### src/rtl/alu_pkg.sv
// Shared opcode constants for the N-bit ALU and its consumers.
package alu_pkg;

  localparam logic [2:0] OP_ADD = 3'b000;
  localparam logic [2:0] OP_SUB = 3'b001;
  localparam logic [2:0] OP_AND = 3'b010;
  localparam logic [2:0] OP_OR  = 3'b011;
  localparam logic [2:0] OP_XOR = 3'b100;
  localparam logic [2:0] OP_NOT = 3'b101;
  localparam logic [2:0] OP_INC = 3'b110;
  localparam logic [2:0] OP_DEC = 3'b111;

endpackage : alu_pkg

### src/rtl/nbit_adder.sv
// Parameterised N-bit ripple-carry adder: {cout, sum} = a + b + cin.
module nbit_adder #(
  parameter int N = 4
) (
  input  logic [N-1:0] a,
  input  logic [N-1:0] b,
  input  logic         cin,
  output logic [N-1:0] sum,
  output logic         cout
);

  logic [N:0] w_carry;

  assign w_carry[0] = cin;

  // One full adder per bit, carry rippling from LSB to MSB.
  for (genvar gi = 0; gi < N; gi++) begin : g_fa
    assign sum[gi]          = a[gi] ^ b[gi] ^ w_carry[gi];
    assign w_carry[gi + 1]  = (a[gi] & b[gi]) | (w_carry[gi] & (a[gi] ^ b[gi]));
  end

  assign cout = w_carry[N];

endmodule : nbit_adder

### src/rtl/nbit_alu.sv
// N-bit, 8-operation ALU with a single registered output stage.
// Every arithmetic mode shares one adder; subtraction and decrement add the
// one's complement and report borrow as the inverted adder carry.
module nbit_alu
  import alu_pkg::*;
#(
  parameter int N = 4
) (
  input  logic         clk,
  input  logic         rst,
  input  logic [N-1:0] A,
  input  logic [N-1:0] B,
  input  logic [2:0]   mode,
  input  logic         carry_in,
  output logic [N-1:0] Y,
  output logic         carry_out
);

  logic [N-1:0] w_add_b;
  logic         w_add_cin;
  logic [N-1:0] w_add_sum;
  logic         w_add_cout;
  logic [N-1:0] w_y_next;
  logic         w_co_next;
  logic [N-1:0] r_y;
  logic         r_co;

  // Select the adder's second operand and carry input for the current mode.
  always_comb begin
    w_add_b   = B;
    w_add_cin = carry_in;
    case (mode)
      OP_ADD: begin
        w_add_b   = B;
        w_add_cin = carry_in;
      end
      OP_SUB: begin
        // A - B - bin == A + ~B + ~bin (mod 2^N)
        w_add_b   = ~B;
        w_add_cin = ~carry_in;
      end
      OP_INC: begin
        w_add_b   = {N{1'b0}};
        w_add_cin = 1'b1;
      end
      OP_DEC: begin
        w_add_b   = {N{1'b1}};
        w_add_cin = 1'b0;
      end
      default: begin
        w_add_b   = B;
        w_add_cin = carry_in;
      end
    endcase
  end

  nbit_adder #(.N(N)) u_adder (
    .a    (A),
    .b    (w_add_b),
    .cin  (w_add_cin),
    .sum  (w_add_sum),
    .cout (w_add_cout)
  );

  // Choose the next result and flag; borrow modes invert the adder carry.
  always_comb begin
    w_y_next  = {N{1'b0}};
    w_co_next = 1'b0;
    case (mode)
      OP_ADD: begin
        w_y_next  = w_add_sum;
        w_co_next = w_add_cout;
      end
      OP_SUB: begin
        w_y_next  = w_add_sum;
        w_co_next = ~w_add_cout;
      end
      OP_AND: begin
        w_y_next  = A & B;
        w_co_next = 1'b0;
      end
      OP_OR: begin
        w_y_next  = A | B;
        w_co_next = 1'b0;
      end
      OP_XOR: begin
        w_y_next  = A ^ B;
        w_co_next = 1'b0;
      end
      OP_NOT: begin
        w_y_next  = ~A;
        w_co_next = 1'b0;
      end
      OP_INC: begin
        w_y_next  = w_add_sum;
        w_co_next = w_add_cout;
      end
      OP_DEC: begin
        w_y_next  = w_add_sum;
        w_co_next = ~w_add_cout;
      end
      default: begin
        w_y_next  = {N{1'b0}};
        w_co_next = 1'b0;
      end
    endcase
  end

  // Output pipeline register; synchronous reset overrides the operation.
  always_ff @(posedge clk) begin
    if (rst) begin
      r_y  <= {N{1'b0}};
      r_co <= 1'b0;
    end else begin
      r_y  <= w_y_next;
      r_co <= w_co_next;
    end
  end

  assign Y         = r_y;
  assign carry_out = r_co;

endmodule : nbit_alu

### config.mk
export PLATFORM = asap7
export DESIGN_NAME = nbit_alu
export DESIGN_NICKNAME = d
export VERILOG_FILES = /design/src/rtl/alu_pkg.sv /design/src/rtl/nbit_adder.sv /design/src/rtl/nbit_alu.sv
export SDC_FILE = /design/constraint.sdc
export NUM_CORES = 1
export LEC_CHECK = 0
export CORE_MARGIN = 2
export CORE_UTILIZATION = 57
export CORNER = BC
export CTS_BUF_LIST = BUFx8_ASAP7_75t_R
export CTS_CLUSTER_DIAMETER = 40
export DETAILED_ROUTE_END_ITERATION = 10
export DONT_BUFFER_PORTS = 1
export PLACE_DENSITY = 0.81
export REMOVE_ABC_BUFFERS = 1
export SLEW_MARGIN = 0
export SYNTH_ARGS = -nofsm -noshare
export SYNTH_HDL_FRONTEND = slang
export SYNTH_SLANG_ARGS = --single-unit
### constraint.sdc
# times in ps, capacitances in fF
create_clock -name clk -period 250 [get_ports clk]
set_clock_uncertainty 5 [all_clocks]
set_input_delay 12.5 -clock clk [delete_from_list [all_inputs] [get_ports clk]]
set_output_delay 12.5 -clock clk [all_outputs]
set_load 5 [all_outputs]
==> results of run 1 <==
critical path: stages:
cell and delay, ps:
INVx1 9, AND2x2 20, AO21x1 16, AO221x1 23, FAx1 16, INVx1 12, FAx1 17, INVx1 14
FAx1 25, FAx1 21, XOR2x2 29, AND4x1 22, BUFx2 13
state kept, by name (all words and copies together), names as in the netlist:
register	count
carry_out	1
Y	4
through the flow:
stage	setup WS, ps	setup TNS [ps]
floorplan	-0.0778	-0.0778
global placement	-5.44	-7.84
detailed placement	-8.78	-16.2
CTS	15.1	0
global route	7.16	0
finish	13.4	0
cell usage after synthesis:
master	n
BUFx4f	1
INVx2	1
OA211x2	5
OA21x2	4
NAND2x1	6
INVx1	12
OA22x2	1
OR3x1	1
AND3x1	4
XNOR2x1	1
BUFx6f	2
BUFx12f	1
AO221x1	2
INVx3	1
XNOR2x2	2
XOR2x2	2
NAND2x2	1
MAJx2	4
FAx1	4
AO21x1	6
OAI21x1	5
AOI21x1	2
OR2x2	4
NOR2x1	5
AND2x2	2
AND4x1	1
DFFHQNx1	5
cell families after synthesis:
| logic type | count (synthesis) | share of synthesized area, % |
|---|---|---|
| buffers and inverters | 18 | 13.4 |
| adder cells (fa/ha/maj) | 8 | 13.6 |
| XOR/XNOR | 5 | 8.26 |
| flip-flops | 5 | 14.7 |
| AND/OR/NAND/NOR | 24 | 22.0 |
| AO/OA/AOI/OAI | 25 | 28.0 |
cell type report:
type                    count  share of cell area, %
clock buffers               3                   4.57
repair buffers             11                   7.74
inverters                  14                   5.71
well taps                  28                   7.11
flip-flops and latches      5                   12.7
clock inverters             1                  0.381
multi-input cells          62                   61.8
report_power, final:
part	switching, µW	total [µW]	internal [µW]	leakage (µW)
Sequential	0.999	36.9	35.9	0.000801
Clock	14.3	69.1	54.8	0.000473
Combinational	29.1	62.4	33.3	0.00608
Total	44.4	168	124	0.00736
per-layer routing:
metal | track usage [%] | vias to the layer above | part of all wire, %
M4 | 2.50 | 13 | 14
M6 | 0 | 0 | 0
M1 | - | 295 | -
M3 | 6.59 | 62 | 45
M5 | 1.97 | 0 | 8.9
M2 | 6.68 | 376 | 32
M7 | 0 | - | 0
final timing paths:
kind	start	end	slack [ps]	cells after the start
max	mode[0]	carry_out	13	13
min	rst	Y[0]	0.3	3
==> impl_metrics.ini, run 1 <==
[cts]
htreeDepth = 1
tritoncts = done
cts_buffers = 3
ctsResizeCount = 0
postCtsSetupBuffers = 0
postCtsHoldBufs = 5
clockBufferDepth = 2
clkTransAtPathRegs_ps = 7
clockRootBuffer = BUFx8
clkSinkCount = 5

[floorplanning]
pin_count = 19
die_w_um = 8.16
start_util_pct = 63.7
die_h_um = 8.16
die_area_um2 = 66.7
rows = 14
core_um2 = 15.5

[outcome]
outcome = finished clean

[worst_setup_path]
worstPathMaxFanout = 14
crit_required_ps = 266
end_kind = register
cp-start-kind = input pin
critPathKind = in -> reg
cp.arrival_ps = 253

[timing]
finalHoldViolCount = 0
slew_headroom_pct = 88.4
setup_viol = 0
whs_ps = 0.286
finalCritPeriodShare_pct = 94.7
min_period_ps = 237
slew_viol_final = 0
rsz0062_at_grt = no
worst_pin_slew_ps = 37.1
max_freq_ghz = 4.23

[pwr]
ir_drop_uv = 4540
p_total_uw = 168
p_leak_uw = 0.00736
power.density_nw_per_um2 = 14700

[place]
dp_cells = 115
placed_cell_area_um2 = 10.6
dp_hpwl_um = 153
place_congestion = 0.508
portBuffers = 0

[route]
wl_per_cell_um = 1.45
wl_m3_um = 81
post-route-drc-count = 0
avgViaCountPerCell = 6.02
antenna_left = 0
drt_iter0_markers = 15
routed_wl_um = 180
firstDrtPassIters = 5
routedLengthm2_um = 57
wl_m4_um = 25
vias = 746

[synthesis]
synth_warnings = 1
avgSynthCellArea_um2 = 0.116
synth-seq-cells = 5
yosys.area.top_type = DFFHQNx1
yosysTopAreaCellShare_pct = 14.7
synth.distinct_cells = 27
yosys-top-cells-area = DFFHQNx1, FAx1, OA211x2
synth_cells = 85
synth_area_um2 = 9.89
yosysSeqAreaShare_pct = 14.7

[finish]
diodes = 0
syn_to_final_growth_pct = 16.2
drive_above_1_share_pct = 42.7
mostFrequentLayoutCells = INVx1, NAND2x1, AO21x1, BUFx3
seqCellArea_um2 = 1.46
final_area_um2 = 11.5
final_cell_count_no_fill = 124
nets = 115
nFillCells = 89
final_common_cell = INVx1
multiInputGateArea_um2 = 7.10
fin_util_pct = 74.1

[global_route]
grt_overflow_total = 0
grt_max_degree = 16
track_usage_pct = 3.59
grt_pass1_vias = 720
grt_pass1_wl_um = 316

[run]
max-cap-violations = 0

[worst_hold_path]
holdCritPathClass = in -> reg
No activity file was read; power rests on OpenSTA's default activity.
==> run 2: changes to the inputs <==
Settings changed: ABC_AREA from default to 1, CORE_UTILIZATION 57 to 58, PLACE_DENSITY 0.81 to 0.82, SETUP_SLACK_MARGIN from default to 20.0.
==> run 2 against run 1 <==
Synthesized cell count grew 16%. Utilization grew 3.8 points. Worst setup slack improved by 16 ps. Sequential cell count unchanged. First-iteration DRC count down 100%. Cell count increased by 23%. Global-route usage grew 0.29 points. Critical path depth is 3 higher. Largest power group is now combinational logic. Highest routed layer unchanged. Critical path type unchanged. Cell area up 14%.
==> impl_metrics.ini, run 2 <==
[outcome]
outcome = finished clean

[place]
place_congestion = 0.536
dp_hpwl_um = 173
placed_cell_area_um2 = 11.7
pre_cts_slack_ps = -3.81
portBuffers = 0

[pwr]
power.density_nw_per_um2 = 13700
ir_drop_uv = 4950
p_leak_uw = 0.00812
p_total_uw = 180

[synthesis]
synth_cells = 99
synth_comb_area_leader = simple AND/OR/NAND/NOR gates
yosysSeqAreaShare_pct = 14.1
synth.distinct_cells = 21
synth-simple-area-share_pct = 43.3
yosys.area.top_type = NAND2x1
synth-xor-area-share_pct = 1.55
synth_fa_ha_area_share_pct = 7.90
synth_warnings = 1
synth_area_um2 = 10.3
synth_compound_area_share_pct = 19.9
synth_commonest_cells = NAND2x1, INVx1, NOR2x1, AOI21x1
avgSynthCellArea_um2 = 0.104
async_flop_share_pct = 0
yosysTopAreaCellShare_pct = 16.1
yosys.cell_count.top_type = NAND2x1
synth_top_flop_cell = DFFHQNx1
synth-seq-cells = 5
yosys-top-cells-area = NAND2x1, NOR2x1, DFFHQNx1

[route]
wl_m3_um = 94
route.top_layer_used = M5
wl_m4_um = 24
routedLengthm2_um = 64
vias = 836
wl_per_cell_um = 1.32
firstDrtPassIters = 1
drt_iter0_markers = 0
post-route-drc-count = 0
routed_wl_um = 201
antenna_left = 0
avgViaCountPerCell = 5.50

[global_route]
track_usage_pct = 3.88
grt_pass1_wl_um = 344
grt_pass1_vias = 838
grt_max_degree = 9
grt_overflow_total = 0

[worst_hold_path]
whs_path_depth = 5
hp-start = B[3]
holdCritPathClass = in -> reg
hold_end = Y[3]

[worst_setup_path]
cp.arrival_ps = 237
end_kind = register
critPathKind = in -> reg
cp_top_family = adder cells
critPathSlowestCell = FAx1
slowest_delay_ps = 38
crit_required_ps = 266
path_buf_inv = 5
worstPathCellList = INVx6 > NAND2x2 > NOR2x2 > AO21x1 > AO21x2 > FAx1 > INVx1 > FAx1 > INVx1 > FAx1 > INVx1 > NAND2x1 > NAND2x1 > NOR2x1 > AOI21x1 > BUFx2
cp-start-kind = input pin
worstPathMaxFanout = 8

[cts]
cts_buffers = 3
tritoncts = done
clkSinkCount = 5
clockBufferDepth = 2
ctsResizeCount = 0
postCtsSetupBuffers = 0
clockRootBuffer = BUFx8
clkTransAtPathRegs_ps = 7
htreeDepth = 1

[floorplanning]
rows = 15
die_w_um = 8.22
die_h_um = 8.22
pin_count = 19
die_area_um2 = 67.6
start_util_pct = 61.4
core_um2 = 16.8

[timing]
max_freq_ghz = 4.53
finalHoldViolCount = 0
fin_setup_tns_ps = 0
setup_slack_ps = 29.4
whs_ps = 0.122
slew_headroom_pct = 87.9
worst_pin_slew_ps = 38.7
finalCritPeriodShare_pct = 88.3
rsz0062_at_grt = no
slew_viol_final = 0
setup_viol = 0
min_period_ps = 221

[finish]
final_area_um2 = 13.1
diodes = 0
largest_register_ffs = 4
mostFrequentLayoutCells = INVx1, NAND2x1, NOR2x1, BUFx2, BUFx3
syn_to_final_growth_pct = 26.8
drive_above_1_share_pct = 29.5
nFillCells = 92
nets = 141

[run]
max-cap-violations = 0
## run 2: cell count changes after synthesis, moves of 3 or more
| cell | before | now |
|---|---|---|
| NOR2x1 | 5 | 18 |
| AOI21x1 | 2 | 7 |
| OA211x2 | 5 | 0 |
| NAND2x1 | 6 | 19 |
| AO21x2 | 0 | 3 |
| INVx1 | 12 | 18 |
| OA21x2 | 4 | 0 |
| MAJx2 | 4 | 0 |
## run 2: stage by stage
step / utilization [%] / instances
6_report: 77.8 / 152
5_1_grt: 77.8 / 152
4_1_cts: 77.8 / 152
3_5_place_dp: 69.7 / 137
3_3_place_gp: 69.7 / 137
2_1_floorplan: - / 98
## run 2: cell type report
cell class,count,area (µm²),share of cell area [%]
multi-input combinational,72,7.51,57.3
timing repair buffer,20,1.59,12.1
sequential,5,1.46,11.1
inverter,21,1.11,8.45
tap,30,0.875,6.67
clock buffer,3,0.525,4.00
clock inverter,1,0.0437,0.334
## run 2: per-layer routing
layer  vias up  GRT usage (%)
M7           -              0
M6           0              0
M5           0           2.27
M4          16           2.12
M3          46           7.98
M2         435           6.64
M1         339              -
## run 2: what timing repair did
action	in CTS	in global routing
setup endpoints to repair	0	0
hold endpoints to repair	5	0
hold buffers	11	0
## run 2: power by group
| part | switching [µW] | internal (µW) |
|---|---|---|
| sequential | 1.01 | 36.1 |
| combinational | 41.9 | 31.0 |
| clock | 14.7 | 54.8 |
## run 2: worst max path at each step
| stage | from | slack [ps] | depth (start not counted) | endpoint |
|---|---|---|---|---|
| floorplan | mode[1] | 2 | 14 | Y[3] |
| detailed placement | mode[2] | -4 | 14 | Y[3] |
| global route | mode[2] | 21 | 16 | Y[2] |
| CTS | mode[2] | 31 | 16 | Y[2] |
| finish | mode[2] | 29 | 16 | Y[2] |
| global placement | mode[2] | 0.1 | 14 | Y[3] |
## run 2: cell families (layout without fill, tap and decap cells)
group,Yosys count,count (layout)
AOI/OAI and AO/OA,19,19
buffers and inverters,22,45
xor gates and xnor gates,1,1
and+or+nand+nor,48,48
DFF,5,5
adders and majority gates,4,4
## run 2: tightest hold or removal path, delay by kind of cell
family	cells	cell delay [ps]
AO/OA/AOI/OAI	2	11
buffers and inverters	2	17
AND/OR/NAND/NOR	1	6
==> run 3: changes to the inputs <==
Settings changed: SYNTH_HIERARCHICAL from default to 1, SYNTH_MINIMUM_KEEP_SIZE from default to 0.
==> run 3 against run 2 <==
Global-route usage increased by 0.18 points. Clock-buffer cell count unchanged. Cell area up 3.2%. Routed wire length is 2.5% higher. Total power up 4.2%. Critical path type unchanged. Die area about the same. Combinational power grew 9.2%. Area after synthesis decreased by 0.14%. Synthesized cell count fell by 6.1%. Sequential share of layout area shrank 0.35 points. Maximum frequency decreased by 1.0%. Utilization rose by 2.5 points.
==> impl_metrics.ini, run 3 <==
[synthesis]
yosys.cell_count.top_type = NOR2x1
async_flop_share_pct = 0
synth_cells = 93
synth_commonest_cells = NOR2x1, AOI21x1, INVx1, OAI21x1, INVx3
synth_warnings = 33
synth_compound_area_share_pct = 28.5
synth_comb_area_leader = simple AND/OR/NAND/NOR gates
yosysTopAreaCellShare_pct = 16.9
avgSynthCellArea_um2 = 0.111
synth-xor-area-share_pct = 0
yosysSeqAreaShare_pct = 14.1
synth_fa_ha_area_share_pct = 7.91
synth.distinct_cells = 22
synth_area_um2 = 10.3
yosys-top-cells-area = AOI21x1, DFFHQNx1, NOR2x1
synth-seq-cells = 5
synth-simple-area-share_pct = 35.2
yosys.area.top_type = AOI21x1
synth_top_flop_cell = DFFHQNx1

[finish]
syn_to_final_growth_pct = 31.1
drive_above_1_share_pct = 38.7
diodes = 0
seqCellArea_um2 = 1.46
final_area_um2 = 13.5
mostFrequentLayoutCells = NOR2x1, AOI21x1, BUFx2, INVx1, OAI21x1
largest_register_ffs = 4
multiInputGateArea_um2 = 7.39
nets = 138
nFillCells = 82
final_common_cell = NOR2x1

[route]
vias = 808
antenna_left = 0
wl_m3_um = 104
avgViaCountPerCell = 5.42
route.top_layer_used = M5
firstDrtPassIters = 4
routedLengthm2_um = 64
wl_m4_um = 19
wl_per_cell_um = 1.38
post-route-drc-count = 0
drt_iter0_markers = 5
routed_wl_um = 206

[global_route]
grt_max_degree = 7
track_usage_pct = 4.06
grt_overflow_total = 0
grt_pass1_vias = 807
grt_pass1_wl_um = 356

[run]
max-cap-violations = 0

[cts]
postCtsSetupBuffers = 0
clockRootBuffer = BUFx8
cts_buffers = 3
clkTransAtPathRegs_ps = 7
clockBufferDepth = 2
tritoncts = done
clkSinkCount = 5
htreeDepth = 1

[timing]
setup_viol = 0
worst_pin_slew_ps = 50.2
finalCritPeriodShare_pct = 89.1
finalHoldViolCount = 0
max_freq_ghz = 4.49
slew_viol_final = 0
slew_headroom_pct = 84.3
rsz0062_at_grt = yes
min_period_ps = 223
whs_ps = 1.78

[place]
placed_cell_area_um2 = 11.9
portBuffers = 0
place_congestion = 0.549
dp_hpwl_um = 169

[worst_setup_path]
critPathSlowestCell = FAx1
cp-start-kind = input pin
worstPathCellList = INVx1 > AND3x1 > NOR2x2 > INVx2 > OAI21x1 > FAx1 > INVx3 > FAx1 > INVx3 > FAx1 > INVx3 > FAx1 > INVx3 > OAI21x1 > AOI21x1
cp.arrival_ps = 238
end_kind = register
worstPathMaxFanout = 6
critPathKind = in -> reg
slowest_delay_ps = 45
crit_required_ps = 266

[pwr]
p_total_uw = 187
p_leak_uw = 0.00804
ir_drop_uv = 5310
power.density_nw_per_um2 = 13800

[floorplanning]
core_um2 = 16.8
pin_count = 19
die_w_um = 8.22
start_util_pct = 61.3
die_area_um2 = 67.5
die_h_um = 8.22
rows = 15

[outcome]
outcome = finished clean

[worst_hold_path]
holdCritPathClass = in -> reg
## run 3: cell type report
class                   instances  share of cell area [%]
clock buffers                   3                    3.88
clock inverters                 1                   0.431
inverters                      24                    10.0
multi-input cells              63                    54.6
flip-flops and latches          5                    10.8
well taps                      30                    6.47
repair buffers                 23                    13.8
## run 3: stage by stage
step           utilization [%]  setup WS (ps)  TNS [ps]  instances
6_report                  80.3           27.1         0        149
5_1_grt                   80.3           19.2         0        149
4_1_cts                   80.3           29.7         0        149
3_5_place_dp              70.8          -7.03     -7.03        131
3_3_place_gp              70.8          -5.12     -5.12        131
2_1_floorplan                -          -9.87     -9.87         92
## run 3: power by group
group / switching (µW) / total [µW] / internal, µW / leakage [µW]
registers: 0.987 / 36.7 / 35.7 / 0.000801
clock network: 15.6 / 70.8 / 55.2 / 0.000489
logic: 48.0 / 79.7 / 31.7 / 0.00675
## run 3: routing by layer
metal | GRT usage (%) | up-vias
M1 | - | 332
M2 | 7.05 | 421
M3 | 8.76 | 42
M4 | 1.81 | 13
M5 | 2.08 | 0
M6 | 0 | 0
M7 | 0 | -
## run 3: cell families (layout without fill, tap and decap cells)
| group | Yosys count | in the layout |
|---|---|---|
| AND/OR/NAND/NOR | 34 | 34 |
| AO/OA/AOI/OAI | 25 | 25 |
| buffers and inverters | 25 | 51 |
| flip-flops | 5 | 5 |
| adder cells (fa/ha/maj) | 4 | 4 |
## run 3: worst max-delay path, delay by kind of cell
| kind | cells | cell delay (ps) |
|---|---|---|
| fa+ha+maj | 4 | 114 |
| simple gates | 2 | 33 |
| compound gates | 3 | 30 |
| buf+inv | 6 | 46 |
## run 3: path summary, 6_finish.rpt
path  startpoint    to  slack [ps]  depth (start not counted)
min         A[3]  Y[3]           2                          4
max      mode[0]  Y[3]          27                         15
## run 3: what timing repair did
item	in CTS	in global routing
endpoints found under the hold margin	5	0
endpoints found under the setup margin	0	1
hold buffers	14	0
resized for setup	0	0
